==> src/rtl/qbert_jump_if.sv <==
// Q*bert move interface: command handshake, mover coordinates and landing/fall status.
// The controller takes the master modport; the command source and mover share the slave side.
interface qbert_jump_if;
    logic        cmd_valid;
    logic [1:0]  cmd_dir;
    logic        cmd_ready;
    logic [10:0] qbert_x;
    logic [9:0]  qbert_y;
    logic [10:0] x0;
    logic [10:0] x1;
    logic [9:0]  y0;
    logic [9:0]  y1;
    logic        jump;
    logic [2:0]  row;
    logic [2:0]  col;
    logic        landed;
    logic        fell;
    logic        timeout;

    modport master (
        input  cmd_valid, cmd_dir, qbert_x, qbert_y,
        output cmd_ready, x0, x1, y0, y1, jump, row, col, landed, fell, timeout
    );

    modport slave (
        output cmd_valid, cmd_dir, qbert_x, qbert_y,
        input  cmd_ready, x0, x1, y0, y1, jump, row, col, landed, fell, timeout
    );
endinterface

==> src/rtl/qbert_jump_ctrl.sv <==
// Q*bert hop controller: turns direction commands into mover start/target coordinates,
// tracks the current cube, and reports landings, forced landings and falls.
module qbert_jump_ctrl #(
    parameter int unsigned ROWS    = 7,
    parameter logic [10:0] X_ORG   = 11'd100,
    parameter logic [9:0]  Y_ORG   = 10'd400,
    parameter logic [10:0] X_STEP  = 11'd60,
    parameter logic [9:0]  Y_HALF  = 10'd50,
    parameter logic [23:0] TIMEOUT = 24'd10_000_000
) (
    input logic          clk,
    input logic          reset,
    qbert_jump_if.master bus
);

    localparam logic [2:0] StIdle = 3'd0;
    localparam logic [2:0] StCalc = 3'd1;
    localparam logic [2:0] StJump = 3'd2;
    localparam logic [2:0] StWait = 3'd3;
    localparam logic [2:0] StLand = 3'd4;
    localparam logic [2:0] StFall = 3'd5;

    localparam logic [3:0] RowsW = 4'(ROWS);

    logic [2:0]  state_q, state_d;
    logic [1:0]  dir_q, dir_d;
    logic [2:0]  row_q, row_d, col_q, col_d;
    logic [2:0]  tr_q, tr_d, tc_q, tc_d;
    logic [10:0] x0_q, x0_d, x1_q, x1_d;
    logic [9:0]  y0_q, y0_d, y1_q, y1_d;
    logic        jump_q, jump_d;
    logic        landed_q, landed_d;
    logic        fell_q, fell_d;
    logic        timeout_q, timeout_d;
    logic        ready_q, ready_d;
    logic [23:0] cnt_q, cnt_d;

    logic [3:0]  tr, tc;
    logic        under;
    logic        tgt_ok;
    logic        arrive;

    function automatic logic [10:0] cube_x(input logic [2:0] r);
        logic [11:0] v;
        v = 12'(X_ORG) + 12'(r) * 12'(X_STEP);
        return v[10:0];
    endfunction

    function automatic logic [9:0] cube_y(input logic [2:0] r, input logic [2:0] c);
        logic [11:0] v;
        v = 12'(Y_ORG) - 12'(r) * 12'(Y_HALF) + 12'(c) * 12'(Y_HALF) * 12'd2;
        return v[9:0];
    endfunction

    // Target cube; under flags a step off the top or left edge before wraparound.
    always_comb begin
        tr    = {1'b0, row_q};
        tc    = {1'b0, col_q};
        under = 1'b0;
        unique case (dir_q)
            2'b00: tr = tr + 4'd1;
            2'b01: begin
                tr = tr + 4'd1;
                tc = tc + 4'd1;
            end
            2'b10: begin
                under = (row_q == 3'd0) || (col_q == 3'd0);
                tr    = tr - 4'd1;
                tc    = tc - 4'd1;
            end
            2'b11: begin
                under = (row_q == 3'd0);
                tr    = tr - 4'd1;
            end
        endcase
        tgt_ok = !under && (tr < RowsW) && (tc <= tr);
    end

    assign arrive = (bus.qbert_x == x1_q) && (bus.qbert_y == y1_q);

    always_comb begin
        state_d   = state_q;
        dir_d     = dir_q;
        row_d     = row_q;
        col_d     = col_q;
        tr_d      = tr_q;
        tc_d      = tc_q;
        x0_d      = x0_q;
        x1_d      = x1_q;
        y0_d      = y0_q;
        y1_d      = y1_q;
        cnt_d     = cnt_q;
        jump_d    = 1'b0;
        landed_d  = 1'b0;
        fell_d    = 1'b0;
        timeout_d = 1'b0;
        case (state_q)
            StIdle: begin
                if (bus.cmd_valid) begin
                    dir_d   = bus.cmd_dir;
                    state_d = StCalc;
                end
            end
            StCalc: begin
                if (tgt_ok) begin
                    x0_d    = cube_x(row_q);
                    y0_d    = cube_y(row_q, col_q);
                    x1_d    = cube_x(tr[2:0]);
                    y1_d    = cube_y(tr[2:0], tc[2:0]);
                    tr_d    = tr[2:0];
                    tc_d    = tc[2:0];
                    jump_d  = 1'b1;
                    state_d = StJump;
                end else begin
                    row_d   = 3'd0;
                    col_d   = 3'd0;
                    x0_d    = X_ORG;
                    x1_d    = X_ORG;
                    y0_d    = Y_ORG;
                    y1_d    = Y_ORG;
                    fell_d  = 1'b1;
                    state_d = StFall;
                end
            end
            StJump: begin
                cnt_d   = 24'd0;
                state_d = StWait;
            end
            StWait: begin
                // Arrival takes priority over an expiring counter.
                if (arrive || (cnt_q == TIMEOUT - 24'd1)) begin
                    row_d     = tr_q;
                    col_d     = tc_q;
                    landed_d  = 1'b1;
                    timeout_d = !arrive;
                    state_d   = StLand;
                end else begin
                    cnt_d = cnt_q + 24'd1;
                end
            end
            StLand:  state_d = StIdle;
            StFall:  state_d = StIdle;
            default: state_d = StIdle;
        endcase
        ready_d = (state_d == StIdle);
    end

    always_ff @(posedge clk or negedge reset) begin
        if (!reset) begin
            state_q   <= StIdle;
            dir_q     <= 2'b00;
            row_q     <= 3'd0;
            col_q     <= 3'd0;
            tr_q      <= 3'd0;
            tc_q      <= 3'd0;
            x0_q      <= X_ORG;
            x1_q      <= X_ORG;
            y0_q      <= Y_ORG;
            y1_q      <= Y_ORG;
            cnt_q     <= 24'd0;
            jump_q    <= 1'b0;
            landed_q  <= 1'b0;
            fell_q    <= 1'b0;
            timeout_q <= 1'b0;
            ready_q   <= 1'b1;
        end else begin
            state_q   <= state_d;
            dir_q     <= dir_d;
            row_q     <= row_d;
            col_q     <= col_d;
            tr_q      <= tr_d;
            tc_q      <= tc_d;
            x0_q      <= x0_d;
            x1_q      <= x1_d;
            y0_q      <= y0_d;
            y1_q      <= y1_d;
            cnt_q     <= cnt_d;
            jump_q    <= jump_d;
            landed_q  <= landed_d;
            fell_q    <= fell_d;
            timeout_q <= timeout_d;
            ready_q   <= ready_d;
        end
    end

    assign bus.cmd_ready = ready_q;
    assign bus.x0        = x0_q;
    assign bus.x1        = x1_q;
    assign bus.y0        = y0_q;
    assign bus.y1        = y1_q;
    assign bus.jump      = jump_q;
    assign bus.row       = row_q;
    assign bus.col       = col_q;
    assign bus.landed    = landed_q;
    assign bus.fell      = fell_q;
    assign bus.timeout   = timeout_q;

endmodule
==> src/flat_wrapper.sv <==
// flat-port wrapper written by rule: the top's interface ports become plain ports
module qbert_jump_ctrl_flat 
#(
    parameter int unsigned ROWS    = 7,
    parameter logic [10:0] X_ORG   = 11'd100,
    parameter logic [9:0]  Y_ORG   = 10'd400,
    parameter logic [10:0] X_STEP  = 11'd60,
    parameter logic [9:0]  Y_HALF  = 10'd50,
    parameter logic [23:0] TIMEOUT = 24'd10_000_000
)
  (clk, reset, bus_cmd_valid, bus_cmd_dir, bus_qbert_x, bus_qbert_y, bus_cmd_ready, bus_x0, bus_x1, bus_y0, bus_y1, bus_jump, bus_row, bus_col, bus_landed, bus_fell, bus_timeout);
  qbert_jump_if bus_i ();
  input logic clk;
  input logic reset;
  input wire logic [$bits(bus_i.cmd_valid)-1:0] bus_cmd_valid;
  input wire logic [$bits(bus_i.cmd_dir)-1:0] bus_cmd_dir;
  input wire logic [$bits(bus_i.qbert_x)-1:0] bus_qbert_x;
  input wire logic [$bits(bus_i.qbert_y)-1:0] bus_qbert_y;
  output wire logic [$bits(bus_i.cmd_ready)-1:0] bus_cmd_ready;
  output wire logic [$bits(bus_i.x0)-1:0] bus_x0;
  output wire logic [$bits(bus_i.x1)-1:0] bus_x1;
  output wire logic [$bits(bus_i.y0)-1:0] bus_y0;
  output wire logic [$bits(bus_i.y1)-1:0] bus_y1;
  output wire logic [$bits(bus_i.jump)-1:0] bus_jump;
  output wire logic [$bits(bus_i.row)-1:0] bus_row;
  output wire logic [$bits(bus_i.col)-1:0] bus_col;
  output wire logic [$bits(bus_i.landed)-1:0] bus_landed;
  output wire logic [$bits(bus_i.fell)-1:0] bus_fell;
  output wire logic [$bits(bus_i.timeout)-1:0] bus_timeout;
  assign bus_i.cmd_valid = bus_cmd_valid;
  assign bus_i.cmd_dir = bus_cmd_dir;
  assign bus_i.qbert_x = bus_qbert_x;
  assign bus_i.qbert_y = bus_qbert_y;
  assign bus_cmd_ready = bus_i.cmd_ready;
  assign bus_x0 = bus_i.x0;
  assign bus_x1 = bus_i.x1;
  assign bus_y0 = bus_i.y0;
  assign bus_y1 = bus_i.y1;
  assign bus_jump = bus_i.jump;
  assign bus_row = bus_i.row;
  assign bus_col = bus_i.col;
  assign bus_landed = bus_i.landed;
  assign bus_fell = bus_i.fell;
  assign bus_timeout = bus_i.timeout;
  qbert_jump_ctrl #(.ROWS(ROWS), .X_ORG(X_ORG), .Y_ORG(Y_ORG), .X_STEP(X_STEP), .Y_HALF(Y_HALF), .TIMEOUT(TIMEOUT)) u_core (.clk(clk), .reset(reset), .bus(bus_i));
endmodule
==> config.mk <==
export PLATFORM = ihp-sg13g2
export DESIGN_NAME = qbert_jump_ctrl_flat
export DESIGN_NICKNAME = d
export VERILOG_FILES = /design/src/rtl/qbert_jump_if.sv /design/src/rtl/qbert_jump_ctrl.sv /design/src/flat_wrapper.sv
export SDC_FILE = /design/constraint.sdc
export NUM_CORES = 1
export LEC_CHECK = 0
export BUFFER_PORTS_ARGS = -buffer_cell sg13g2_buf_2
export CORE_MARGIN = 35
export CORE_UTILIZATION = 45
export DETAILED_ROUTE_END_ITERATION = 10
export HOLD_SLACK_MARGIN = 0.08
export PLACE_DENSITY = 0.74
export SLEW_MARGIN = 20
export SYNTH_ARGS = -nofsm -noshare
export SYNTH_HDL_FRONTEND = slang
export SYNTH_SLANG_ARGS = --single-unit
==> constraint.sdc <==
create_clock -name clk -period 2.06 [get_ports clk]
set_input_delay 0.206 -clock clk [delete_from_list [all_inputs] [get_ports clk]]
set_output_delay 0.206 -clock clk [all_outputs]
set_load 0.01 [all_outputs]
# Word-level counts from Yosys, hierarchy flattened
# Index checks and enable logic that the tools add are counted.
# word_totals
ff_bits	88
in_bits	26
# op_classes
addsub	11
n_mul	6
magnitude_cmp	2
n_eq_ne	12
mux	26
n_reduce_logical	20
# ops
cell	count
$pmux W24 S2	1
$mul A3 B5 Y8 const B	4
$add A24 B1 Y24 const B	1
$eq A24 B24 Y1 const B	1
$mux W24	1
$mux W11	2
$add A10 B10 Y10	2
$add A7 B9 Y10 const A	2
$mux W10	2
$sub A9 B9 Y10 const A	2
$mux W3	6
$pmux W4 S2	2
$mul A3 B4 Y7 const B	2
$logic_not A3 Y1	4
$pmux W3 S2	2
$pmux W3 S4	1
$eq A11 B11 Y1	1
$eq A10 B10 Y1	1
$add A3 B1 Y4 const B	2
$mux W1	8
$sub A3 B1 Y4 const B	2
$eq A3 B2 Y1 const B	2
$reduce_and A2 Y1	3
$eq A2 B2 Y1 const B	2
other kinds (14)	21

# Logic depth before layout (Yosys ltp)
# Gate-level depths: netlist of the first run.
# logic_depth
ltp_word	9
ltp_mapped	13
ltp_nobuf	10

# Worst setup path before layout of the first run
# Ideal clock, no wire load.
# synth_path
kind	register -> register
from	register u_core.col_q[0], in the netlist u_core.bus.col[0]
to	register u_core.y1_q[7], in the netlist u_core.bus.y1[7]
setup_ns	0.123
t_arrival_ns	1.570
required_time_ns	1.937
path_slack_ns	0.368
stages_incl_launch_ff	12
path_buffers	2
cell_sequence	dfrbpq_1 > buf_8 > xor2_1 > mux2_1 > a221oi_1 > or2_1 > buf_2 > mux2_1 > a221oi_1 > a22oi_1 > nor4_1 > o21ai_1
# synth_between
elab_chain_len	7
# synth_lines
item	line_no	text
from (decl)	qbert_jump_ctrl.sv:27	logic [2:0] row_q, row_d, col_q, col_d;
from (signal assigned)	qbert_jump_ctrl.sv:170	col_q <= col_d;
parallel branches: the longest is 6 deep, another holds $add A10 B10 Y10	n/a	
$mux W10 *	qbert_jump_ctrl.sv:105	if (tgt_ok) begin
to (signal assigned)	qbert_jump_ctrl.sv:176	y1_q <= y1_d;
to (decl)	qbert_jump_ctrl.sv:30	logic [9:0] y0_q, y0_d, y1_q, y1_d;
# Mark *: on every way between the ends.
# A chain may end at the register's enable or synchronous reset.

# Worst setup path in the final report of the first run
# layout_path
from	register u_core.dir_q[1]
to	register u_core.y1_q[8], in the netlist u_core.bus.y1[8]
# layout_between
elab_chain_len	7
# layout_lines
item	line_no	text
from (decl)	qbert_jump_ctrl.sv:26	logic [1:0] dir_q, dir_d;
from (signal assigned)	qbert_jump_ctrl.sv:168	dir_q <= dir_d;
$eq A2 B1 Y1, or another cell as far along	qbert_jump_ctrl.sv:60	unique case (dir_q)
$reduce_or A2 Y1 (no source line)	n/a	
$pmux W4 S2	qbert_jump_ctrl.sv:60	
$mul A3 B5 Y8 or $lt A4 B3 Y1 (tied branches)	qbert_jump_ctrl.sv:51, qbert_jump_ctrl.sv:76	
$sub A9 B9 Y10 or $logic_and A1 B1 Y1 (tied branches)	qbert_jump_ctrl.sv:51, qbert_jump_ctrl.sv:76	
$add A10 B10 Y10 or $logic_and A1 B1 Y1 (tied branches)	qbert_jump_ctrl.sv:51, qbert_jump_ctrl.sv:76	
$mux W10 *	qbert_jump_ctrl.sv:105	
# Mark *: on every way between the ends. The rest lies on a longest branch, timed or not.

==> results_dict.tcl, run 1 <==
set metrics [dict create \
    fp.dieW_um 222.4 \
    yosysTopAreaCellShare 0.3608 \
    yosys.area.top_type "dfrbpq_1" \
    hp-class "in2reg" \
    comb_power_share 0.522 \
    core_area_um2 22430 \
    grt_overflow 0 \
    peakVddDrop_mv 13.24 \
    critPathMaxFanout 7 \
    violations "max-fanout violations" \
    metal4_length_mm 1.092 \
    antenna_found_initial 0 \
    dp_hpwl_mm 20.04 \
    rsz0062_at_grt "no" \
    dr.pass1.iters 4 \
    fin_crit_ns 1.911 \
    nNetsFinal 922 \
    cts_resized 0 \
    drive_above_1_share 0.1182 \
    r2r-end "u_core.bus.y1[8]$_DFFE_PN1P_" \
    dr_wl_metal3_mm 11.41 \
    crit_arrival_ns 2.08 \
    nWellTaps 0 \
    clkSinkCount 77 \
    postSynthCellCount 760 \
    layout_common_cells "buf_1, buf_2, o21ai_1, nor2_1, dfrbpq_1" \
    multiInputGateArea_um2 5830 \
    cts_buffer_depth 2 \
    grt_use_total 0.06644 \
    final_cells 897 \
    post_dp_cell_area_um2 11300 \
    seq_area_um2 3772 \
    fillers 1308 \
    die_h_um 222.4 \
    cts_tree "done" \
    period_share 0.9275 \
    highest_layer "Metal5" \
    p_leak_nw 706.1 \
    critPathMaxStageDelay_ns 0.23 \
    required_ns 2.23 \
    ys_ff_latch 77 \
    worst_setup_path_end_kind "register" \
    critPathMostFrequentCell "o21ai_1" \
    hold_viol_final 0 \
    slew_headroom 0.8346 \
    cts_inserted_buffers 17 \
    clockRootBuffer "buf_8" \
    metal2_length_mm 12.40 \
    reg2reg_depth 11 \
    endpoint "u_core.bus.y1[8]$_DFFE_PN1P_" \
    start_util 0.4661 \
    clk_latency_ns 0.30 \
    die_area_um2 49480 \
    drv_fanout 1 \
    p_switching_mw 3.742 \
    ys_seq_area_frac 0.3608 \
    viasPerCell 6.590 \
    p_seq_frac 0.305 \
    rrSetupSlack_ns 0.15 \
    powerDensity_nw_per_um2 786.4 \
    synth_cell_types 38 \
    row_count 39 \
    synth_area_per_cell_um2 13.76 \
    drv_cap 0 \
    ioPinCount 79 \
    drv_slew 0 \
    drtAntennaViolNets 0 \
    syn2layout_area_growth_pct 15.60 \
    vias 5911 \
    gp_congestion 0.5169 \
    ys_top_cells_by_area "dfrbpq_1, o21ai_1, nor2_1" \
    syn-cell-area_um2 10460 \
    drt_iter0_drc 250 \
    setup_tns_ns 0 \
    status "finished, violations left" \
    timing.critical_path.from "u_core.dir_q[1]$_DFFE_PN0P_" \
    grt_pass1_vias 5736 \
    final_common_cell "buf_1" \
    port_buffers 69 \
    cp-start-kind "register" \
    max_clock_freq_mhz 523.4 \
    post-place-cells 874 \
    critPathSlowestCell "dfrbpq_1" \
    ctsHoldBuffers 0 \
    fin_util 0.5389 \
    drc_errors 0 \
    drt_wl_total_mm 24.99 \
    synth_flop_cell "dfrbpq_1" \
    grt_max_degree 17 \
    tightest_slew_ns 0.4146 \
    r2r_start "u_core.dir_q[1]$_DFFE_PN0P_" \
    cts.clk_slew.worst_paths_ns 0.03 \
    setup_viol 0 \
    cts_htree_levels 4 \
    crit_type "reg2reg" \
    wl_per_cell_um 27.86 \
    yosysWarningCount 1 \
    hold_path.startpoint "bus_cmd_dir[0]" \
    swShare 0.3936 \
    internal_power_mw 5.763 \
    n_antenna_cell 0 \
    clkPwrFrac 0.173 \
    finalClockSkew_ns 0.009497 \
    grt_pass1_wl_mm 38.23 \
    crit_path_cell_trace "buf_1, nand3b_1, o21ai_1, xnor2_1, xnor2_1, mux2_1, o21ai_1, a221oi_1, buf_1, o21ai_1, nand3_1" \
    final_area_um2 12090 \
]
worst max-delay path, delay by kind of cell, from the launching register on:
family	cells	cell delay [ns]
buffers and inverters	2	0.26
xor gates and xnor gates	2	0.44
muxes	1	0.20
AOI/OAI and AO/OA	4	0.42
and+or+nand+nor	2	0.23
DFF	1	0.23
synthesized netlist by cell type, types with 10 or more instances:
| cell type | count |
|---|---|
| o21ai_1 | 80 |
| buf_2 | 16 |
| a221oi_1 | 12 |
| nand2b_1 | 14 |
| buf_1 | 48 |
| nand2_1 | 69 |
| inv_1 | 31 |
| and2_1 | 18 |
| xor2_1 | 29 |
| mux2_1 | 13 |
| nor4_1 | 16 |
| dfrbpq_1 | 77 |
| a21oi_1 | 48 |
| a22oi_1 | 25 |
| or2_1 | 10 |
| xnor2_1 | 36 |
| nor2_1 | 78 |
| nor3_1 | 30 |
| a21o_1 | 20 |
| nand3_1 | 32 |
worst min path at each step:
stage / endpoint / slack, ns / cells after the start
6_report: u_core.dir_q[0]$_DFFE_PN0P_ / 0.11 / 2
2_1_floorplan: u_core.bus.cmd_ready$_DFF_PN1_ / 0.25 / 1
3_5_place_dp: u_core.bus.y0[8]$_DFFE_PN1P_ / 0.28 / 2
4_1_cts: u_core.dir_q[0]$_DFFE_PN0P_ / 0.1 / 2
3_3_place_gp: u_core.bus.y0[8]$_DFFE_PN1P_ / 0.28 / 2
5_1_grt: u_core.dir_q[1]$_DFFE_PN0P_ / 0.10 / 2
power by group through the flow:
stage          registers (mW)  clock network, mW  logic [mW]
2_1_floorplan            2.87                  0        3.55
3_3_place_gp             2.91                  0        4.83
3_5_place_dp             2.92                  0        4.86
4_1_cts                  2.90               1.67        4.89
5_1_grt                  2.94               1.73        5.46
6_report                 2.89               1.65        4.96
state kept, by name, indices dropped and copies added, names as in the netlist, 3 cells and up:
name and count:
u_core.bus.col 3, u_core.bus.row 3, u_core.bus.x0 7, u_core.bus.x1 6, u_core.bus.y0 9, u_core.bus.y1 9
u_core.cnt_q 24, u_core.state_q 3, u_core.tc_q 3, u_core.tr_q 3
logic make-up (layout without fill, tap and decap cells):
| group | count (synthesis) | after routing | synth area share |
|---|---|---|---|
| buffers and inverters | 106 | 235 | 0.08104 |
| DFF | 77 | 77 | 0.3608 |
| xor gates and xnor gates | 65 | 65 | 0.09024 |
| AOI/OAI and AO/OA | 186 | 186 | 0.1793 |
| muxes | 15 | 15 | 0.02985 |
| and+or+nand+nor | 310 | 310 | 0.2580 |
| other | 1 | 9 | 0.0006941 |
through the flow:
step,hold WS [ns],setup slack (ns),power (mW)
6_report,0.1091,0.1495,9.506
5_1_grt,0.1038,0.005688,10.13
3_3_place_gp,0.2750,0.1453,7.735
2_1_floorplan,0.2516,0.3676,6.415
3_5_place_dp,0.2766,0.1303,7.777
4_1_cts,0.09638,0.1572,9.462
final cells by class:
class                   count  share of cell area
clock buffers              17             0.06199
tie cells                   9            0.005404
inverters                  33             0.01546
repair buffers            182              0.1214
multi-input cells         576              0.4823
flip-flops and latches     77              0.3121
clock inverters             3            0.001351
per-layer routing:
metal   global-route usage  up-vias
Metal5           0.0006375        -
Metal1                   -     2945
Metal2              0.1612     2764
Metal4           0.0007945        6
Metal3              0.1084      196
repair_timing:
| item | in CTS | in global routing |
|---|---|---|
| hold endpoints to repair | 0 | 0 |
| setup buffers | 0 | 3 |
| setup endpoints to repair | 0 | 2 |
Power figures use the tool's default switching activity.
==> run 2: changes to the inputs <==
Settings changed: ABC_AREA from default to 1, PLACE_DENSITY 0.74 to 0.75, SETUP_SLACK_MARGIN from default to 0.05.
==> run 2 against run 1 <==
Compared with the run above: the flow still finishes with violations (max-fanout violations); core utilization decreased by 0.24 points; combinational power decreased by 33%; clock power about the same; sequential cell count unchanged; non-clock buffer count decreased by 75; final cell count decreased by 14%; fmax increased by 4.9%; sequential power decreased by 4%; synthesized cell count decreased by 13%; register-to-register slack improved by 0.09 ns.
==> results_dict.tcl, run 2 <==
set metrics [dict create \
    status "finished, violations left" \
    violations "max-fanout violations" \
    max_clock_freq_mhz 548.8 \
    critPathMaxStageDelay_ns 0.21 \
    internal_power_mw 4.951 \
    worst_setup_path_end_kind "register" \
    cts.clk_slew.worst_paths_ns 0.03 \
    dr.pass1.iters 5 \
    wl_per_cell_um 25.57 \
    postCtsSetupBuffers 0 \
    drv_cap 0 \
    p_leak_nw 604.4 \
    nNetsFinal 796 \
    ys_top_cells_by_area "dfrbpq_1, nand2_1, o21ai_1" \
    grt_max_degree 17 \
    clockRootBuffer "buf_8" \
    cts_buffer_depth 2 \
    die_h_um 210.2 \
    drive_above_1_share 0.1388 \
    cts_htree_levels 4 \
    postSynthCellCount 664 \
    fin_util 0.5364 \
    largest_register_ffs 24 \
    n_antenna_cell 0 \
    p_seq_frac 0.359 \
    highest_layer "Metal4" \
    setup_viol 0 \
    gp_congestion 0.5309 \
    final_common_cell "nand2_1" \
    setup_ws_ns 0.2379 \
    rsz0062_at_grt "no" \
    port_buffers 69 \
    core_area_um2 19070 \
    ys_seq_area_frac 0.4264 \
    crit_path_cell_trace "buf_1, nand2_2, inv_1, nand2_1, nand2_2, xnor2_1, a221oi_1, and2_2, nand3_1, buf_2, inv_8, buf_1, nand2_1, o21ai_1" \
    syn2layout_area_growth_pct 15.65 \
    regMostFlops "u_core.cnt_q" \
    grt_use_total 0.05961 \
    peakVddDrop_mv 17.05 \
    slew_headroom 0.8384 \
    grt_pass1_vias 4480 \
    critPathMaxFanout 7 \
    setup_tns_ns 0 \
    drt_iter0_drc 294 \
    hp-class "in2async" \
    p_switching_mw 2.769 \
    fillers 1120 \
    p_total_mw 7.721 \
    powerDensity_nw_per_um2 754.6 \
    finalClockSkew_ns 0.005228 \
    synth_flop_cell "dfrbpq_1" \
    syn-cell-area_um2 8847 \
    grt_overflow 0 \
    crit_type "reg2reg" \
    fin_crit_ns 1.822 \
    post_dp_cell_area_um2 9431 \
    clkSinkCount 77 \
    cts_tree "done" \
    tightest_slew_ns 0.4052 \
    seq_area_um2 3774 \
    ioPinCount 79 \
    synth_cell_types 33 \
    yosysTopAreaCellShare 0.4264 \
    dr_wl_metal3_mm 8.361 \
    clkPwrFrac 0.214 \
    layout_common_cells "nand2_1, inv_1, dfrbpq_1, buf_2, nor2_1" \
    yosysWarningCount 1 \
    synth_most_common_cell "nand2_1" \
    grt_pass1_wl_mm 30.51 \
    r2r_start "u_core.bus.col[1]$_DFFE_PN0P_" \
    drt_wl_total_mm 19.72 \
    final_cells 771 \
    drc_errors 0 \
    drv_slew 0 \
    required_ns 2.23 \
    comb_power_share 0.427 \
    row_count 36 \
    nWellTaps 0 \
    dp_hpwl_mm 16.30 \
    period_share 0.8845 \
    clk_latency_ns 0.29 \
    critPathSlowestCell "dfrbpq_1" \
    die_area_um2 44190 \
    post-place-cells 749 \
    fp.dieW_um 210.2 \
    vias 4553 \
    drv_fanout 1 \
    metal2_length_mm 10.62 \
    synth_area_per_cell_um2 13.32 \
    cts_inserted_buffers 17 \
    viasPerCell 5.905 \
    metal4_length_um 736 \
    swShare 0.3586 \
    crit_arrival_ns 1.99 \
    antenna_found_initial 0 \
    hold_viol_final 0 \
    timing.critical_path.from "u_core.bus.col[1]$_DFFE_PN0P_" \
    cp-start-kind "register" \
    ys_ff_latch 77 \
    holdWs_ns 0.1449 \
    final_area_um2 10230 \
    synth_commonest_cells "nand2_1, inv_1, dfrbpq_1, nor2_1, o21ai_1" \
    yosys.area.top_type "dfrbpq_1" \
    pre_cts_ws_ns 0.2320 \
    start_util 0.4639 \
    drtAntennaViolNets 0 \
    multiInputGateArea_um2 4166 \
]
## run 2: cell families after synthesis
logic type / share of synthesized area
simple gates: 0.3189
other cells: 0.0008204
flops: 0.4264
xor+xnor: 0.05907
compound gates: 0.09289
buf+inv: 0.1019
## run 2: area by class of cell
type,count,share of cell area
clock buffers,17,0.07324
clock inverters,3,0.001596
inverters,94,0.05249
multi-input cells,464,0.4072
flip-flops and latches,77,0.3689
tie cells,9,0.006384
repair buffers,107,0.09026
## run 2: what timing repair did
item / in CTS / in global routing
gates resized for setup: 0 / 1
endpoints found under the setup margin: 0 / 1
hold buffers: 2 / 0
endpoints found under the hold margin: 2 / 0
## run 2: layer usage
metal   vias to the layer above  GRT usage
Metal5                        -          0
Metal4                        0   0.001163
Metal3                      129    0.09179
Metal2                     2037     0.1514
Metal1                     2387          -
## run 2: critical path: cells and delay by family, from the launching register on
kind | cells | cell delay (ns)
buf+inv | 5 | 0.55
simple gates | 6 | 0.54
compound gates | 2 | 0.24
flops | 1 | 0.21
xor+xnor | 1 | 0.14
## run 2: worst paths after layout
kind	cells after the start	endpoint	slack, ns
min	1	u_core.cnt_q[0]$_DFFE_PN0P_	0.14
min reg2reg	2	u_core.cnt_q[5]$_DFFE_PN0P_	0.29
max	14	u_core.bus.y1[8]$_DFFE_PN1P_	0.24
max in group asynchronous	3	u_core.cnt_q[11]$_DFFE_PN0P_	1.39
max reg2reg	14	u_core.bus.y1[8]$_DFFE_PN1P_	0.24
min in group clk	3	u_core.dir_q[0]$_DFFE_PN0P_	0.20
## run 2: power groups by stage
stage               Combinational (mW)  Sequential, mW  Clock, mW
finish                            3.30            2.77       1.65
global route                      3.70            2.80       1.73
CTS                               3.30            2.77       1.67
detailed placement                3.28            2.78          0
global placement                  3.23            2.77          0
floorplan                         2.52            2.75          0
==> run 3: changes to the inputs <==
Settings changed: BUFFER_PORTS_ARGS -buffer_cell sg13g2_buf_2 to default, DONT_BUFFER_PORTS from default to 1, PLACE_DENSITY 0.75 to 0.7.
==> run 3 against run 2 <==
Compared with the run above: the run still ends with max-fanout violations unresolved; sequential power increased by 3%; clock power about the same; critical path depth decreased by 2; clock skew decreased by 0.0024 ns; total power decreased by 1.8%; highest routed layer unchanged.
==> results_dict.tcl, run 3 (synthesized netlist as in run 2, its figures left out) <==
set metrics [dict create \
    largest_register_ffs 24 \
    hp-class "in2async" \
    drv_slew 0 \
    grt_use_total 0.05715 \
    status "finished, violations left" \
    holdWs_ns 0.04107 \
    vias 4274 \
    drc_errors 0 \
    drt_iter0_drc 171 \
    row_count 36 \
    required_ns 2.22 \
    start_util 0.4639 \
    fin_util 0.5036 \
    layout_common_cells "nand2_1, inv_1, dfrbpq_1, nor2_1, o21ai_1" \
    drive_above_1_share 0.05891 \
    grt_max_degree 71 \
    wl_per_cell_um 27.35 \
    dp_hpwl_mm 15.24 \
    p_leak_nw 641.3 \
    cts_buffer_depth 2 \
    die_area_um2 44190 \
    setup_tns_ns 0 \
    peakVddDrop_mv 35.49 \
    post-place-cells 671 \
    clockRootBuffer "buf_8" \
    nNetsFinal 721 \
    postCtsSetupBuffers 0 \
    post_dp_cell_area_um2 8753 \
    final_area_um2 9605 \
    crit_type "reg2reg" \
    pre_cts_ws_ns 0.2009 \
    finalClockSkew_ns 0.002811 \
    cts.clk_slew.worst_paths_ns 0.03 \
    setup_viol 0 \
    period_share 0.8919 \
    grt_pass1_vias 4334 \
    slew_headroom 0.8764 \
    cts_htree_levels 4 \
    final_cells 696 \
    drtAntennaViolNets 0 \
    nWellTaps 0 \
    setup_ws_ns 0.2227 \
    max_clock_freq_mhz 544.3 \
    gp_congestion 0.5325 \
    regMostFlops "u_core.cnt_q" \
    grt_overflow 0 \
    violations "max-fanout violations" \
    viasPerCell 6.141 \
    critPathMaxFanout 8 \
    drv_fanout 1 \
    drv_cap 0 \
    antenna_found_initial 0 \
    port_buffers 0 \
    cts_inserted_buffers 17 \
    grt_pass1_wl_mm 29.12 \
    worst_setup_path_end_kind "register" \
    tightest_slew_ns 0.3100 \
    drt_wl_total_mm 19.04 \
    n_antenna_cell 0 \
    crit_arrival_ns 2.00 \
    fp.dieW_um 210.2 \
    rsz0062_at_grt "yes" \
    ioPinCount 79 \
    hold_viol_final 0 \
    syn2layout_area_growth_pct 8.573 \
    dr.pass1.iters 4 \
    final_common_cell "nand2_1" \
    p_total_mw 7.585 \
    core_area_um2 19070 \
    powerDensity_nw_per_um2 789.7 \
    clk_latency_ns 0.29 \
    clkSinkCount 77 \
    cp-start-kind "register" \
    fin_crit_ns 1.837 \
    cts_tree "done" \
    die_h_um 210.2 \
]
run 3: changes by cell type in the layout (fill, tap and decap cells not counted), sizes merged:
cell	before	now
buf	122	44
dlygate4sd3	2	5
run 3: area by class of cell:
class | count | area, um2
Clock buffer | 17 | 749.3
Clock inverter | 3 | 16.33
Fill cell | 1112 | 9468
Inverter | 94 | 537.1
Multi-Input combinational cell | 464 | 4166
Sequential cell | 77 | 3776
Tie cell | 9 | 65.32
Timing Repair Buffer | 32 | 295.7
run 3: worst paths after layout:
path,to,slack (ns),cells past startpoint,startpoint
worst max register to register,u_core.bus.y0[7]$_DFFE_PN1P_,0.22,12,u_core.bus.col[0]$_DFFE_PN0P_
worst max-delay path,u_core.bus.y0[7]$_DFFE_PN1P_,0.22,12,u_core.bus.col[0]$_DFFE_PN0P_
min in group clk,u_core.dir_q[0]$_DFFE_PN0P_,0.14,2,bus_cmd_valid
worst min-delay path,u_core.bus.x0[8]$_DFFE_PN0P_,0.04,0,reset
max in group asynchronous,u_core.dir_q[0]$_DFFE_PN0P_,1.41,1,reset
worst min register to register,u_core.cnt_q[22]$_DFFE_PN0P_,0.29,2,u_core.cnt_q[22]$_DFFE_PN0P_
run 3: report_power, final:
part           switching (mW)  total [mW]  internal [mW]
registers               0.250        2.84           2.59
clock network           0.501        1.67           1.16
logic                    1.99        3.08           1.10
total                    2.74        7.59           4.85
run 3: per-layer routing:
metal	GRT usage	vias to the layer above	wire, um
Metal1	-	2241	-
Metal2	0.1413	1932	10150
Metal3	0.09202	101	8357
Metal4	0	0	528
Metal5	0	-	0
run 3: timing repair:
action	CTS	global route
setup endpoints to repair	0	18
gates resized for setup	0	3
endpoints found under the hold margin	10	4
hold buffers	4	1
run 3: critical path, cell delays in order, from the launching register on:
cell      delay (ns)
dfrbpq_1        0.26
xnor2_1         0.21
nand2_1         0.08
nand2_1         0.07
nand2_2         0.12
o21ai_1         0.12
o21ai_1         0.06
o21ai_1         0.05
and2_2          0.13
nand3_1         0.23
buf_4           0.17
buf_4           0.10
o21ai_1         0.09
